<file path="src/rtl/pipe_reg_mem_wb_skid_pkg.sv">
// Shared pipeline definitions: skid-buffer state encoding and default
// MEM->WB payload widths used by the stage registers.
package pipe_reg_mem_wb_skid_pkg;

    typedef enum logic [1:0] {
        ST_EMPTY = 2'd0,
        ST_ONE   = 2'd1,
        ST_FULL  = 2'd2
    } skidState_e;

    localparam int DATA_W_DEFAULT = 32;
    localparam int DIR_W_DEFAULT  = 32;

    // Occupancy is reported as a beat count rather than as the raw encoding.
    function automatic logic [1:0] stateCount(input skidState_e state);
        logic [1:0] count;
        count = 2'd0;
        case (state)
            ST_EMPTY: count = 2'd0;
            ST_ONE:   count = 2'd1;
            ST_FULL:  count = 2'd2;
            default:  count = 2'd0;
        endcase
        return count;
    endfunction

endpackage

</file>
<file path="src/rtl/pipe_skid_buf.sv">
// Generic two-entry skid buffer with valid/ready on both sides and a
// synchronous flush; ready depends only on registered state.
module pipe_skid_buf
    import pipe_reg_mem_wb_skid_pkg::*;
#(
    parameter int W = 8
) (
    input  logic         clk,
    input  logic         rst_n,
    input  logic         i_valid,
    output logic         o_ready,
    input  logic [W-1:0] i_data,
    input  logic         i_flush,
    output logic         o_valid,
    input  logic         i_ready,
    output logic [W-1:0] o_data,
    output logic [1:0]   o_count
);

    skidState_e   state_q;
    logic [W-1:0] outData_q;
    logic [W-1:0] skidData_q;
    logic         inFire;
    logic         outFire;

    assign o_valid = (state_q != ST_EMPTY);
    assign o_ready = (state_q != ST_FULL);
    assign o_data  = outData_q;
    assign o_count = stateCount(state_q);
    assign inFire  = i_valid & o_ready;
    assign outFire = o_valid & i_ready;

    // Flush only resets occupancy; stale payload is hidden behind o_valid=0.
    always_ff @(posedge clk or negedge rst_n) begin
        if (!rst_n) begin
            state_q    <= ST_EMPTY;
            outData_q  <= '0;
            skidData_q <= '0;
        end else if (i_flush) begin
            state_q <= ST_EMPTY;
        end else begin
            case (state_q)
                ST_EMPTY: begin
                    if (inFire) begin
                        state_q   <= ST_ONE;
                        outData_q <= i_data;
                    end
                end
                ST_ONE: begin
                    if (inFire && outFire) begin
                        outData_q <= i_data;
                    end else if (inFire) begin
                        state_q    <= ST_FULL;
                        skidData_q <= i_data;
                    end else if (outFire) begin
                        state_q <= ST_EMPTY;
                    end
                end
                ST_FULL: begin
                    if (outFire) begin
                        state_q   <= ST_ONE;
                        outData_q <= skidData_q;
                    end
                end
                default: state_q <= ST_EMPTY;
            endcase
        end
    end

endmodule

</file>
<file path="src/rtl/pipe_reg_mem_wb_skid.sv">
// MEM->WB pipeline register built on the shared skid buffer; write-enable
// can be gated by valid so a bubble never writes the register file.
module pipe_reg_mem_wb_skid
    import pipe_reg_mem_wb_skid_pkg::*;
#(
    parameter int DATA_W  = DATA_W_DEFAULT,
    parameter int DIR_W   = DIR_W_DEFAULT,
    parameter int GATE_WE = 1
) (
    input  logic              clk,
    input  logic              rst_n,
    input  logic              i_valid,
    output logic              o_ready,
    input  logic              i_we,
    input  logic [DATA_W-1:0] i_wb_data,
    input  logic [DIR_W-1:0]  i_wb_dir,
    input  logic              i_flush,
    output logic              o_valid,
    input  logic              i_ready,
    output logic              o_we,
    output logic [DATA_W-1:0] o_wb_data,
    output logic [DIR_W-1:0]  o_wb_dir,
    output logic [1:0]        o_count
);

    localparam int W = 1 + DATA_W + DIR_W;

    logic [W-1:0] inPayload;
    logic [W-1:0] outPayload;
    logic         storedWe;

    assign inPayload = {i_we, i_wb_data, i_wb_dir};

    pipe_skid_buf #(
        .W (W)
    ) skidBuf (
        .clk     (clk),
        .rst_n   (rst_n),
        .i_valid (i_valid),
        .o_ready (o_ready),
        .i_data  (inPayload),
        .i_flush (i_flush),
        .o_valid (o_valid),
        .i_ready (i_ready),
        .o_data  (outPayload),
        .o_count (o_count)
    );

    assign {storedWe, o_wb_data, o_wb_dir} = outPayload;
    assign o_we = (GATE_WE != 0) ? (storedWe & o_valid) : storedWe;

endmodule

</file>
<file path="config.mk">
export PLATFORM = asap7
export DESIGN_NAME = pipe_reg_mem_wb_skid
export DESIGN_NICKNAME = d
export VERILOG_FILES = /design/src/rtl/pipe_reg_mem_wb_skid_pkg.sv /design/src/rtl/pipe_skid_buf.sv /design/src/rtl/pipe_reg_mem_wb_skid.sv
export SDC_FILE = /design/constraint.sdc
export NUM_CORES = 1
export LEC_CHECK = 0
export BUFFER_PORTS_ARGS = -buffer_cell BUFx2_ASAP7_75t_R
export CAP_MARGIN = 25
export CELL_PAD_IN_SITES_DETAIL_PLACEMENT = 0
export CELL_PAD_IN_SITES_GLOBAL_PLACEMENT = 1
export CORE_ASPECT_RATIO = 1.4
export CORE_MARGIN = 1
export CORE_UTILIZATION = 47
export CORNER = TC
export CTS_BUF_LIST = BUFx2_ASAP7_75t_R
export DETAILED_ROUTE_END_ITERATION = 8
export PLACE_DENSITY = 0.89
export SLEW_MARGIN = 20
export SYNTH_ARGS = -nofsm -noshare
export SYNTH_HDL_FRONTEND = slang
export SYNTH_SLANG_ARGS = --single-unit
</file>
<file path="constraint.sdc">
# times in ps, capacitances in fF
create_clock -name clk -period 270 [get_ports clk]
set_clock_uncertainty 20 [all_clocks]
set_input_delay 27 -clock clk [delete_from_list [all_inputs] [get_ports clk]]
set_output_delay 27 -clock clk [all_outputs]
set_load 1 [all_outputs]
</file>
# Word level (Yosys, flattened, before mapping)
# Cells that the tools add are included.
[word_totals]
ff_bits = 132
inputBits = 70
word_cells = 37
[op_classes]
eq_ne = 10
muxes = 12
bitwise_logic = 5
reduce_logical = 7
[ops]
columns = ["op", "n"]
rows = [
  ["65-bit 2-to-1 mux", 3],
  ["65-bit one-hot mux with 3 select lines", 1],
  ["2-bit 2-to-1 mux", 6],
  ["4-bit AND reduction", 2],
  ["2-bit by 1-bit inequality test with 1-bit output (second input constant)", 3],
  ["3-bit by 2-bit inequality test with 1-bit output (second input constant)", 2],
  ["2-bit one-hot mux with 3 select lines", 1],
  ["5-bit AND reduction", 1],
  ["4-bit by 2-bit inequality test with 1-bit output (second input constant)", 1],
  ["2-bit one-hot mux with 2 select lines", 1],
  ["1-bit AND", 3],
  ["3-bit inequality test (second input constant)", 1],
  ["3-bit nonzero test", 1],
  ["2-bit by 1-bit == test with 1-bit output (second input constant)", 1],
  ["2-bit == test (second input constant)", 1],
  ["2-bit zero test", 1],
  ["2-bit inequality test (second input constant)", 1],
  ["1-bit inverter", 2],
  ["2-bit nonzero test", 1],
  ["1-bit logical AND", 1],
]

# Depth between registers and ports, before layout
# Gate-level depths: netlist of run 1.
[depth]
word_depth = 7
ltp_mapped = 7
depth_no_buf = 4

# Cells and area by module
# From an unflattened synthesis of run 1, not the netlist that was laid out.
[hier_totals]
hier_cells = 676
hier_area_um2 = 101.214
[modules_own_cells]
columns = ["module", "n_inst", "cells_per_inst", "area_per_inst_um2", "seq_area_each_um2"]
rows = [
  ["pipe_skid_buf", 1, 675, 101.069, 50.039],
  ["pipe_reg_mem_wb_skid", 1, 1, 0.146, 0.000],
]

# Least setup slack after synthesis of run 1
# OpenSTA, ideal clock, no wires.
[synth_timing]
path_kind = "reg2reg"
from = "register skidBuf.state_q[0]"
to = "register skidBuf.outData_q[14] (netlist: skidBuf.o_data[14])"
arrival_time_ps = 219.5
required_ps = 226.5
slack_ps = 7.0
path_stages_with_launch = 8
path_buffers = 3
period_less_slack_ps = 263.0
cell_sequence = "DFFASRHQNx1 BUFx6f OA211x2 AO21x1 BUFx6f BUFx6f AND4x1 AOI21x1"
[synth_between]
elab_chain_len = 5
elab_cells_between_ends = 14
[synth_rtl]
columns = ["element", "line", "rtl"]
rows = [
  ["from (decl)", "pipe_skid_buf.sv:20", "skidState_e state_q;"],
  ["from (signal assigned)", "pipe_skid_buf.sv:36", "state_q <= ST_EMPTY;"],
  ["from (signal assigned)", "pipe_skid_buf.sv:40", "state_q <= ST_EMPTY;"],
  ["from (signal assigned)", "pipe_skid_buf.sv:45", "state_q <= ST_ONE;"],
  ["2-bit inequality test or 2-bit nonzero test (tied branches)", "pipe_skid_buf.sv:27, pipe_skid_buf.sv:26", ""],
  ["1-bit AND (on tied branches)", "pipe_skid_buf.sv:30, pipe_skid_buf.sv:31", ""],
  ["1-bit logical AND", "pipe_skid_buf.sv:50", "if (inFire && outFire) begin"],
  ["2-bit by 1-bit inequality test with 1-bit output (no line)", "--", ""],
  ["5-bit AND reduction (no line)", "--", ""],
  ["to (signal assigned)", "pipe_skid_buf.sv:46", "outData_q <= i_data;"],
  ["to (signal assigned)", "pipe_skid_buf.sv:51", "outData_q <= i_data;"],
  ["to (signal assigned)", "pipe_skid_buf.sv:62", "outData_q <= skidData_q;"],
  ["to (decl)", "pipe_skid_buf.sv:21", "logic [W-1:0] outData_q;"],
]
# Parallel ways exist; a longest one is shown, timed or not.
# A chain may end at the register's enable or synchronous reset.

# Worst setup path after layout of run 1
[layout_timing]
from = "register skidBuf.state_q[0]"
to = "register skidBuf.outData_q[19] (netlist: skidBuf.o_data[19])"
# The elaborated chain is that of the path after synthesis.

==> results of run 1 <==
[registers in the layout, summed over array words and instances, names as in the netlist]
signal              cells
skidBuf.o_data         65
skidBuf.skidData_q     65
skidBuf.state_q         2
[stage by stage]
step / cell area (µm²) / setup TNS, ps / hold WS [ps] / std cells
after floorplan: 111 / 0 / -14.2 / 870
after global placement: 118 / -118 / 25.9 / 1033
after detailed placement: 118 / -322 / 25.5 / 1033
after CTS: 141 / -913 / -44.8 / 1305
after global routing: 156 / -2194 / -1.56 / 1453
final: 156 / -2625 / 8.80 / 1453
[cell usage after synthesis]
cell,number
INVx1,67
BUFx6f,14
DFFASRHQNx1,132
AND2x2,3
NAND2x1,5
OAI21x1,65
AND3x1,1
AO21x1,68
TIEHIx1,1
NOR2x1,66
BUFx2,104
OR3x1,66
OA21x2,1
BUFx12f,4
INVx2,1
AOI21x1,67
BUFx3,7
OA211x2,1
AND4x1,66
[timing repair]
item,4_1_cts,5_1_grt
setup buffers,11,11
hold buffers,218,124
pin swaps,8,31
hold endpoints to repair,264,89
gates resized for setup,45,59
endpoints found under the setup margin,107,126
cloned,11,14
[power breakdown]
group	internal, mW	leakage [nW]	switching [mW]
combinational	0.323	96.9	0.251
clock	0.0912	2.45	0.230
sequential	0.707	24.1	0.117
[area by class of cell]
type | count | area [µm²] | area share
sequential | 132 | 50.0 | 0.321
timing repair buffer | 550 | 48.8 | 0.314
multi-input combinational | 409 | 41.7 | 0.268
tie | 132 | 5.77 | 0.0371
tap | 130 | 3.79 | 0.0244
inverter | 68 | 3.08 | 0.0198
clock buffer | 19 | 1.39 | 0.00890
clock inverter | 13 | 1.04 | 0.00665
[how the worst min path moves through the flow]
stage	endpoint	slack [ps]	cells past startpoint
final	skidBuf.skidData_q[4]	9	6
after global routing	skidBuf.skidData_q[4]	-2	6
after CTS	skidBuf.state_q[0]	-45	4
after detailed placement	skidBuf.state_q[0]	26	2
after global placement	skidBuf.state_q[0]	26	2
after floorplan	skidBuf.o_data[0]	-14	0
[cells by family (layout without fill, tap and decap cells)]
| logic type | count (synthesis) | after routing |
|---|---|---|
| AO/OA/AOI/OAI | 202 | 202 |
| other | 1 | 132 |
| AND/OR/NAND/NOR | 207 | 207 |
| flip-flops | 132 | 132 |
| buffers and inverters | 197 | 650 |
[metal layers]
metal  up-vias  GRT usage  routed length, µm
M1        3442          -                  -
M2        5036      0.229                894
M3         686      0.223               1520
M4         110     0.0312                289
M5           0     0.0332                 96
M6           0          0                  0
M7           -          0                  0
[critical path, cell delays in order, from the launching register on]
cell and delay [ps]:
DFFASRHQNx1 67, BUFx3 25, INVx4 11, BUFx24 30
OR3x1 57, AND4x1 21, AOI21x1 12
[cell usage in the layout, fill, tap and decap left out, types with 2 or more instances in the layout]
master,count
BUFx2,494
OAI21x1,65
INVx1,64
NAND2x2,3
AND2x2,2
INVx5,4
BUFx6f,22
INVx2,6
AO21x1,67
NOR2x2,14
OR3x1,66
BUFx24,2
INVx4,3
DFFASRHQNx1,132
AND4x1,65
INVx3,4
BUFx16f,6
BUFx12f,23
NOR2x1,52
AOI21x1,67
BUFx3,18
TIEHIx1,132
NAND2x1,2
==> flow_summary.json, run 1 <==
{
  "finalWirelength_mm": 2.80,
  "regToRegSetupSlack_ps": -64,
  "start_kind": "register",
  "htreeDepth": 4,
  "syn_area_um2": 105,
  "viasPerCell": 6.38,
  "start_util": 0.475,
  "path_class": "reg2reg",
  "clkSinkCount": 132,
  "num_vias": 9274,
  "period_needed_ps": 334,
  "synthAdderAreaFrac": 0,
  "syn_area_per_cell_um2": 0.142,
  "clk_path_buf_depth": 2,
  "synth_comb_area_leader": "compound AO/OA/AOI/OAI gates",
  "ant_nets": 0,
  "grt_pass1_vias": 8025,
  "fin_util": 0.705,
  "setup_violations": 119,
  "die_y_um": 19.7,
  "yosys_warnings": 1,
  "r2r-start": "skidBuf.state_q[0]",
  "die_w_um": 14.6,
  "period_share": 1.24,
  "cp_max_fo": 96,
  "critical_path.startpoint": "skidBuf.state_q[0]",
  "synth_xor_area_frac": 0,
  "end_kind": "register",
  "p_leak_nw": 123,
  "finalPower_mw": 1.72,
  "drv_cap": 0,
  "clk_latency_ps": 87,
  "dp_slack_ps": -9.64,
  "r2r_end": "skidBuf.o_data[19]",
  "crit_path_end": "skidBuf.o_data[19]",
  "outcome": "complete, but fails checks",
  "post-route-drc-count": 0,
  "hold_path.class": "in2reg",
  "ys_types": 19,
  "gp_congestion": 0.544,
  "grt_pass1_wl_mm": 3.95,
  "die-area_um2": 288,
  "hold_viol_final": 0,
  "antenna_cells": 0,
  "rows": 65,
  "worst_pin_slew_ps": 218,
  "nets": 1380,
  "hp-start": "i_wb_dir[4]",
  "violations": "setup timing",
  "critical_path_required_ps": 315,
  "cts_tree": "done",
  "drive_gt1_frac": 0.461,
  "rsz0062_at_grt": "yes",
  "ys_seq_area_frac": 0.477,
  "powerDensity_nw_per_um2": 11000,
  "drv_slew": 0,
  "critPathArrivalTime_ps": 379,
  "reg2reg_depth": 6,
  "fillCellCount": 984,
  "synth_compound_area_frac": 0.205,
  "firstDrtPassIters": 4,
  "grt_usage": 0.106,
  "synth_area_leaders": "DFFASRHQNx1, AOI21x1, BUFx2, OAI21x1, AND4x1",
  "clk_pin_slew_worst_paths_ps": 40,
  "core-area_um2": 221,
  "hpwl_mm": 1.40,
  "pin_count": 139,
  "ys_ff_latch": 132,
  "ir_drop_mv": 3.21,
  "yosysTopAreaCell": "DFFASRHQNx1",
  "port_buffers": 138,
  "maxSlewHeadroom": 0.320,
  "clock.fmax_ghz": 2.99,
  "synth-simple-area-share": 0.182,
  "synth_cells": 739,
  "grt_max_degree": 97,
  "netlist.area_leader.share": 0.477,
  "area_delta_synth_final_pct": 48.3,
  "wire_per_inst_um": 1.93,
  "cts_buffers": 17,
  "fin_ws_ps": -64.0,
  "cts_root_buffer": "BUFx2",
  "gr-total-overflow": 0,
  "drtIter0Drc": 148
}
Power figures use the tool's default switching activity.
==> run 2: changes to the inputs <==
--- a/config.mk
+++ b/config.mk
@@ -5,6 +5,7 @@
 export SDC_FILE = /design/constraint.sdc
 export NUM_CORES = 1
 export LEC_CHECK = 0
+export ABC_AREA = 1
 export BUFFER_PORTS_ARGS = -buffer_cell BUFx2_ASAP7_75t_R
 export CAP_MARGIN = 25
 export CELL_PAD_IN_SITES_DETAIL_PLACEMENT = 0
@@ -15,7 +16,7 @@
 export CORNER = TC
 export CTS_BUF_LIST = BUFx2_ASAP7_75t_R
 export DETAILED_ROUTE_END_ITERATION = 8
-export PLACE_DENSITY = 0.89
+export PLACE_DENSITY = 0.88
 export SLEW_MARGIN = 20
 export SYNTH_ARGS = -nofsm -noshare
 export SYNTH_HDL_FRONTEND = slang
==> run 2 against run 1 <==
  * First-iteration DRC count down 28%
  * Register-to-register slack gained 17 ps
  * Hold slack lost 2.0 ps
  * Routed wire length grew 5.1%
  * Setup slack improved by 17 ps
  * Largest power group is now combinational logic
  * Sequential power up 44%
  * The flow still finishes with violations (setup timing)
  * Sequential cell count stayed put
  * Critical path type unchanged
  * Global-route usage increased by 0.47 points
  * Combinational power rose to 3.6 times the previous value
  * Sequential share of layout area fell by 4.0 points
  * Synthesized area grew 10%
  * Design area up 14%
==> flow_summary.json, run 2 <==
{
  "outcome": "complete, but fails checks",
  "violations": "setup timing",
  "crit_path_max_incr_delay_ps": 68,
  "hold_viol_final": 0,
  "yosysMostFrequentCell": "NOR2x1",
  "pin_count": 139,
  "path_class": "reg2reg",
  "antenna_cells": 0,
  "instances_no_fill": 1555,
  "finalPower_mw": 3.55,
  "crit_path_end": "skidBuf.skidData_q[30]",
  "powerDensity_nw_per_um2": 20000,
  "cts_buffers": 17,
  "cpLargestDelayFamily": "buffers and inverters",
  "ys_ff_latch": 132,
  "hpwl_mm": 1.59,
  "wl_m3_mm": 1.66,
  "finalWirelength_mm": 2.95,
  "area_delta_synth_final_pct": 53.1,
  "drv_slew": 0,
  "drv_cap": 0,
  "cts_root_buffer": "BUFx2",
  "post-route-drc-count": 0,
  "path_buf_inv": 5,
  "synthArstFlopShare": 1.00,
  "ys_seq_area_frac": 0.432,
  "grt_usage": 0.110,
  "nets": 1476,
  "gr-total-overflow": 0,
  "crit_top_cell": "BUFx6f",
  "holdPathStages": 8,
  "clock.fmax_ghz": 3.15,
  "timing.hold.ws_ps": 6.84,
  "start_kind": "register",
  "synth_area_leaders": "DFFASRHQNx1, NOR2x1, AO21x1, NAND3x1, OAI21x1",
  "placedCellCount": 1157,
  "ys.flop_type": "DFFASRHQNx1",
  "die_w_um": 15.3,
  "clk_pin_slew_worst_paths_ps": 35,
  "drtIter0Drc": 107,
  "clkSinkCount": 132,
  "hold_path.class": "in2reg",
  "dr_wl_m4_um": 250,
  "syn_area_um2": 116,
  "period_needed_ps": 317,
  "crit_cells": 10,
  "grt_pass1_vias": 8824,
  "period_share": 1.17,
  "syn_area_per_cell_um2": 0.143,
  "critical_path.startpoint": "skidBuf.state_q[1]",
  "top_layer": "M5",
  "cp_cell_sequence": "BUFx6f > BUFx12f > BUFx6f > OAI21x1 > NOR2x1 > NOR2x2 > BUFx6f > BUFx12f > NOR2x2 > AO21x1",
  "m2Wirelength_um": 914,
  "critical_path_required_ps": 329,
  "die-area_um2": 314,
  "wire_per_inst_um": 1.89,
  "grt_pass1_wl_mm": 4.40,
  "fillCellCount": 1068,
  "r2r_end": "skidBuf.skidData_q[30]",
  "die_y_um": 20.6,
  "reg2reg_depth": 10,
  "final_common_cell": "BUFx2",
  "regToRegSetupSlack_ps": -47,
  "synth_common_cells": "NOR2x1, DFFASRHQNx1, AO21x1",
  "rows": 68,
  "port_buffers": 138,
  "setup_violations": 136,
  "clk_latency_ps": 86,
  "grt_max_degree": 43,
  "rsz0062_at_grt": "yes",
  "htreeDepth": 4,
  "viasPerCell": 6.02,
  "maxSlewHeadroom": 0.432,
  "netlist.area_leader.share": 0.432,
  "num_vias": 9356,
  "end_kind": "register",
  "firstDrtPassIters": 3,
  "ir_drop_mv": 5.46,
  "cp_slowest_cell": "DFFASRHQNx1",
  "clk_path_buf_depth": 2,
  "ant_nets": 0,
  "yosysTopAreaCell": "DFFASRHQNx1",
  "core-area_um2": 243,
  "gp_congestion": 0.537,
  "yosys_warnings": 1,
  "worst_pin_slew_ps": 182,
  "cp_max_fo": 6,
  "drive_gt1_frac": 0.510,
  "synth_cells": 813,
  "tns_ps": -5320,
  "fin_ws_ps": -47.2,
  "ys_types": 23,
  "critPathArrivalTime_ps": 377,
  "final_cell_mix": "BUFx2, DFFASRHQNx1, TIEHIx1",
  "r2r-start": "skidBuf.state_q[1]",
  "cts_tree": "done",
  "p_leak_nw": 140,
  "start_util": 0.477
}
## run 2: changes by cell type in the layout (fill, tap and decap cells not counted), moves of 33 or more
cell     before  now
AO21x1       67  130
NOR2x1       52   92
AND4x1       65    0
AOI21x1      67    5
NAND2x1       2   37
OR3x1        66    0
NAND2x2       3   36
NAND3x2       0   36
## run 2: cell type report
type,instances,area (µm²),share of cell area
Multi-Input combinational cell,483,58.9,0.332
Timing Repair Buffer,565,53.0,0.299
Sequential cell,132,50.0,0.282
Tie cell,132,5.77,0.0325
Tap cell,136,3.97,0.0223
Inverter,75,3.53,0.0199
Clock buffer,19,1.39,0.00780
Clock inverter,13,0.860,0.00485
## run 2: report_power, final
group / internal [mW] / switching [mW]
Sequential: 0.979 / 0.207
Combinational: 1.00 / 1.06
Clock: 0.0854 / 0.217
Total: 2.07 / 1.49
## run 2: cell families after synthesis
family          after synthesis  synth area share
simple gates                278             0.270
compound gates              205             0.175
buf+inv                     197             0.123
flops                       132             0.432
other cells                   1          0.000377
## run 2: per-layer routing
metal / up-vias / GRT usage
M2: 5142 / 0.224
M7: - / 0
M4: 121 / 0.0243
M5: 0 / 0.0349
M3: 547 / 0.250
M6: 0 / 0
M1: 3546 / -
## run 2: timing repair
action / CTS / global route
gates resized for setup: 150 / 65
endpoints found under the setup margin: 136 / 137
hold buffers: 248 / 69
endpoints found under the hold margin: 264 / 58
pin swaps: 59 / 47
setup buffers: 22 / 4
gates cloned: 26 / 6
## run 2: worst register-to-register path: stages, from the launching register on
cell and delay [ps]:
DFFASRHQNx1 68, BUFx6f 25, BUFx12f 19, BUFx6f 18, OAI21x1 15, NOR2x1 21
NOR2x2 31, BUFx6f 32, BUFx12f 23, NOR2x2 15, AO21x1 24
## run 2: per-stage QoR
stage          cell area [µm²]  worst slack (ps)  utilization
6_report                   177             -47.2        0.731
3_3_place_gp               133             -17.3        0.549
4_1_cts                    169             -44.0        0.695
2_1_floorplan              123             -8.84            -
5_1_grt                    177             -56.1        0.731
3_5_place_dp               133             -21.7        0.549
## run 2: how the worst min path moves through the flow
stage / slack [ps] / to / startpoint
global placement: 30 / skidBuf.skidData_q[61] / rst_n
CTS: -34 / skidBuf.skidData_q[63] / i_wb_data[31]
finish: 7 / skidBuf.state_q[1] / i_ready
global route: -0.2 / skidBuf.skidData_q[54] / i_wb_data[22]
detailed placement: 32 / skidBuf.skidData_q[61] / rst_n
floorplan: -14 / skidBuf.o_data[0] / rst_n
==> run 3: changes to the inputs <==
--- a/config.mk
+++ b/config.mk
@@ -8,15 +8,14 @@
 export ABC_AREA = 1
 export BUFFER_PORTS_ARGS = -buffer_cell BUFx2_ASAP7_75t_R
 export CAP_MARGIN = 25
-export CELL_PAD_IN_SITES_DETAIL_PLACEMENT = 0
-export CELL_PAD_IN_SITES_GLOBAL_PLACEMENT = 1
 export CORE_ASPECT_RATIO = 1.4
 export CORE_MARGIN = 1
-export CORE_UTILIZATION = 47
+export CORE_UTILIZATION = 59
 export CORNER = TC
 export CTS_BUF_LIST = BUFx2_ASAP7_75t_R
 export DETAILED_ROUTE_END_ITERATION = 8
-export PLACE_DENSITY = 0.88
+export PLACE_DENSITY = 0.89
+export RECOVER_POWER = 50
 export SLEW_MARGIN = 20
 export SYNTH_ARGS = -nofsm -noshare
 export SYNTH_HDL_FRONTEND = slang
==> run 3 against run 2 <==
  * The flow still finishes with violations (setup timing)
  * Total power up 2.7%
  * Sequential cell count unchanged
  * Register-to-register slack worse by 11 ps
  * Non-clock buffer count is 6 lower
  * Sequential power is essentially flat
  * Critical path type unchanged
==> flow_summary.json, run 3 (synthesized netlist as in run 2, its figures left out) <==
{
  "outcome": "complete, but fails checks",
  "violations": "setup timing",
  "tns_ps": -6273,
  "cp_cell_sequence": "BUFx6f > BUFx12f > BUFx4f > BUFx3 > AO31x2 > BUFx10 > NAND3x1 > NAND2x1",
  "clk_pin_slew_worst_paths_ps": 41,
  "hold_path.class": "in2reg",
  "end_kind": "register",
  "start_kind": "register",
  "period_share": 1.22,
  "wire_per_inst_um": 2.56,
  "timing.hold.ws_ps": 4.01,
  "netSwitchingFraction": 0.442,
  "clk_path_buf_depth": 2,
  "power.switching_mw": 1.62,
  "cts_tree": "done",
  "cp_max_fo": 18,
  "hpwl_mm": 1.54,
  "port_buffers": 138,
  "path_class": "reg2reg",
  "antenna_cells": 0,
  "critical_path_required_ps": 320,
  "viasPerCell": 6.97,
  "intPower_mw": 2.04,
  "firstDrtPassIters": 4,
  "ant_nets": 0,
  "clockPowerShare": 0.091,
  "grt_max_degree": 42,
  "hp-start": "i_wb_dir[22]",
  "m2Wirelength_um": 979,
  "die_y_um": 18.6,
  "holdPathStages": 6,
  "gp_congestion": 0.528,
  "grt_pass1_vias": 9112,
  "die_w_um": 13.8,
  "r2r_end": "skidBuf.o_data[10]",
  "clkSinkCount": 132,
  "wl_m3_mm": 2.19,
  "p_leak_nw": 136,
  "dp_slack_ps": -19.6,
  "rsz0062_at_grt": "yes",
  "rows": 61,
  "setup_violations": 137,
  "final_common_cell": "BUFx2",
  "die-area_um2": 257,
  "r2r-start": "skidBuf.state_q[1]",
  "cpLargestDelayFamily": "buffers and inverters",
  "pwr-share-comb": 0.581,
  "clk_latency_ps": 91,
  "path_buf_inv": 5,
  "worst_pin_slew_ps": 195,
  "powerDensity_nw_per_um2": 20900,
  "grt_usage": 0.142,
  "crit_path_max_incr_delay_ps": 65,
  "multiInputGateArea_um2": 57.9,
  "core-area_um2": 194,
  "cp_slowest_cell": "DFFASRHQNx1",
  "design_area_um2": 175,
  "drv_cap": 0,
  "pin_count": 139,
  "period_needed_ps": 329,
  "clock.fmax_ghz": 3.04,
  "place_area_um2": 131,
  "cts_root_buffer": "BUFx2",
  "maxSlewHeadroom": 0.392,
  "area_delta_synth_final_pct": 50.8,
  "fillCellCount": 544,
  "htreeDepth": 4,
  "instances_no_fill": 1536,
  "final_cell_mix": "BUFx2, DFFASRHQNx1, TIEHIx1",
  "cts_buffers": 17,
  "ir_drop_mv": 7.49,
  "num_vias": 10700,
  "gr-total-overflow": 0,
  "dr_wl_m4_um": 485,
  "post-route-drc-count": 0,
  "drive_gt1_frac": 0.496,
  "critPathArrivalTime_ps": 378,
  "drv_slew": 0,
  "nets": 1471,
  "grt_pass1_wl_mm": 4.62,
  "hold_viol_final": 0,
  "finalWirelength_mm": 3.93,
  "hold_end": "skidBuf.skidData_q[22]",
  "regToRegSetupSlack_ps": -59,
  "seq_area_um2": 50.0,
  "placedCellCount": 1134,
  "fin_ws_ps": -58.5,
  "p_seq_frac": 0.329,
  "start_util": 0.598,
  "reg2reg_depth": 8,
  "drtIter0Drc": 195
}
-- run 3: cell types whose count changed in the layout (fill, tap and decap cells not counted), sizes merged --
cell / previous run / this run
BUF: 584 / 577
INV: 88 / 90
-- run 3: tightest hold or removal path: cells and delay by family --
family	cells	cell delay [ps]
AO/OA/AOI/OAI	1	20
buffers and inverters	5	88
-- run 3: layer usage --
| metal | global-route usage | share of wire | vias to the layer above |
|---|---|---|---|
| M7 | 0 | 0.0038 | - |
| M6 | 0 | 0.0013 | 10 |
| M5 | 0.0490 | 0.065 | 12 |
| M4 | 0.0373 | 0.12 | 236 |
| M3 | 0.337 | 0.56 | 1233 |
| M2 | 0.264 | 0.25 | 5684 |
| M1 | - | - | 3537 |
-- run 3: power by group through the flow --
| stage | Sequential, mW | Combinational, mW | Clock (mW) |
|---|---|---|---|
| detailed placement | 1.17 | 1.59 | 0 |
| finish | 1.20 | 2.12 | 0.331 |
| global route | 1.21 | 2.18 | 0.342 |
| floorplan | 1.15 | 1.40 | 0 |
| global placement | 1.16 | 1.56 | 0 |
| CTS | 1.15 | 1.82 | 0.318 |
-- run 3: how the worst max path moves through the flow --
stage                       startpoint                endpoint  slack, ps  cells past startpoint
floorplan           skidBuf.state_q[1]      skidBuf.o_data[34]         -9                     11
global placement    skidBuf.state_q[1]      skidBuf.o_data[45]        -15                      9
detailed placement  skidBuf.state_q[1]  skidBuf.skidData_q[55]        -20                      8
CTS                 skidBuf.state_q[1]                    o_we        -39                      6
global route        skidBuf.state_q[1]      skidBuf.o_data[29]        -62                      9
finish              skidBuf.state_q[1]      skidBuf.o_data[10]        -59                      8
-- run 3: metrics by stage --
step | util | power [mW]
CTS | 0.829 | 3.29
global placement | 0.676 | 2.72
detailed placement | 0.676 | 2.75
global route | 0.901 | 3.73
floorplan | - | 2.56
finish | 0.901 | 3.65
-- run 3: cell type report --
| class | count | area share |
|---|---|---|
| multi-input cells | 483 | 0.331 |
| repair buffers | 559 | 0.294 |
| flip-flops and latches | 132 | 0.286 |
| tie cells | 132 | 0.0330 |
| well taps | 122 | 0.0204 |
| inverters | 75 | 0.0203 |
| clock buffers | 18 | 0.00751 |
| clock inverters | 14 | 0.00642 |
| repair inverters | 1 | 0.000501 |
-- run 3: what timing repair did --
item | in CTS | in global routing
setup endpoints to repair | 136 | 137
pin swaps | 22 | 41
hold buffers | 242 | 76
setup buffers | 21 | 5
hold endpoints to repair | 264 | 60
gates resized for setup | 94 | 80
gates cloned | 18 | 10
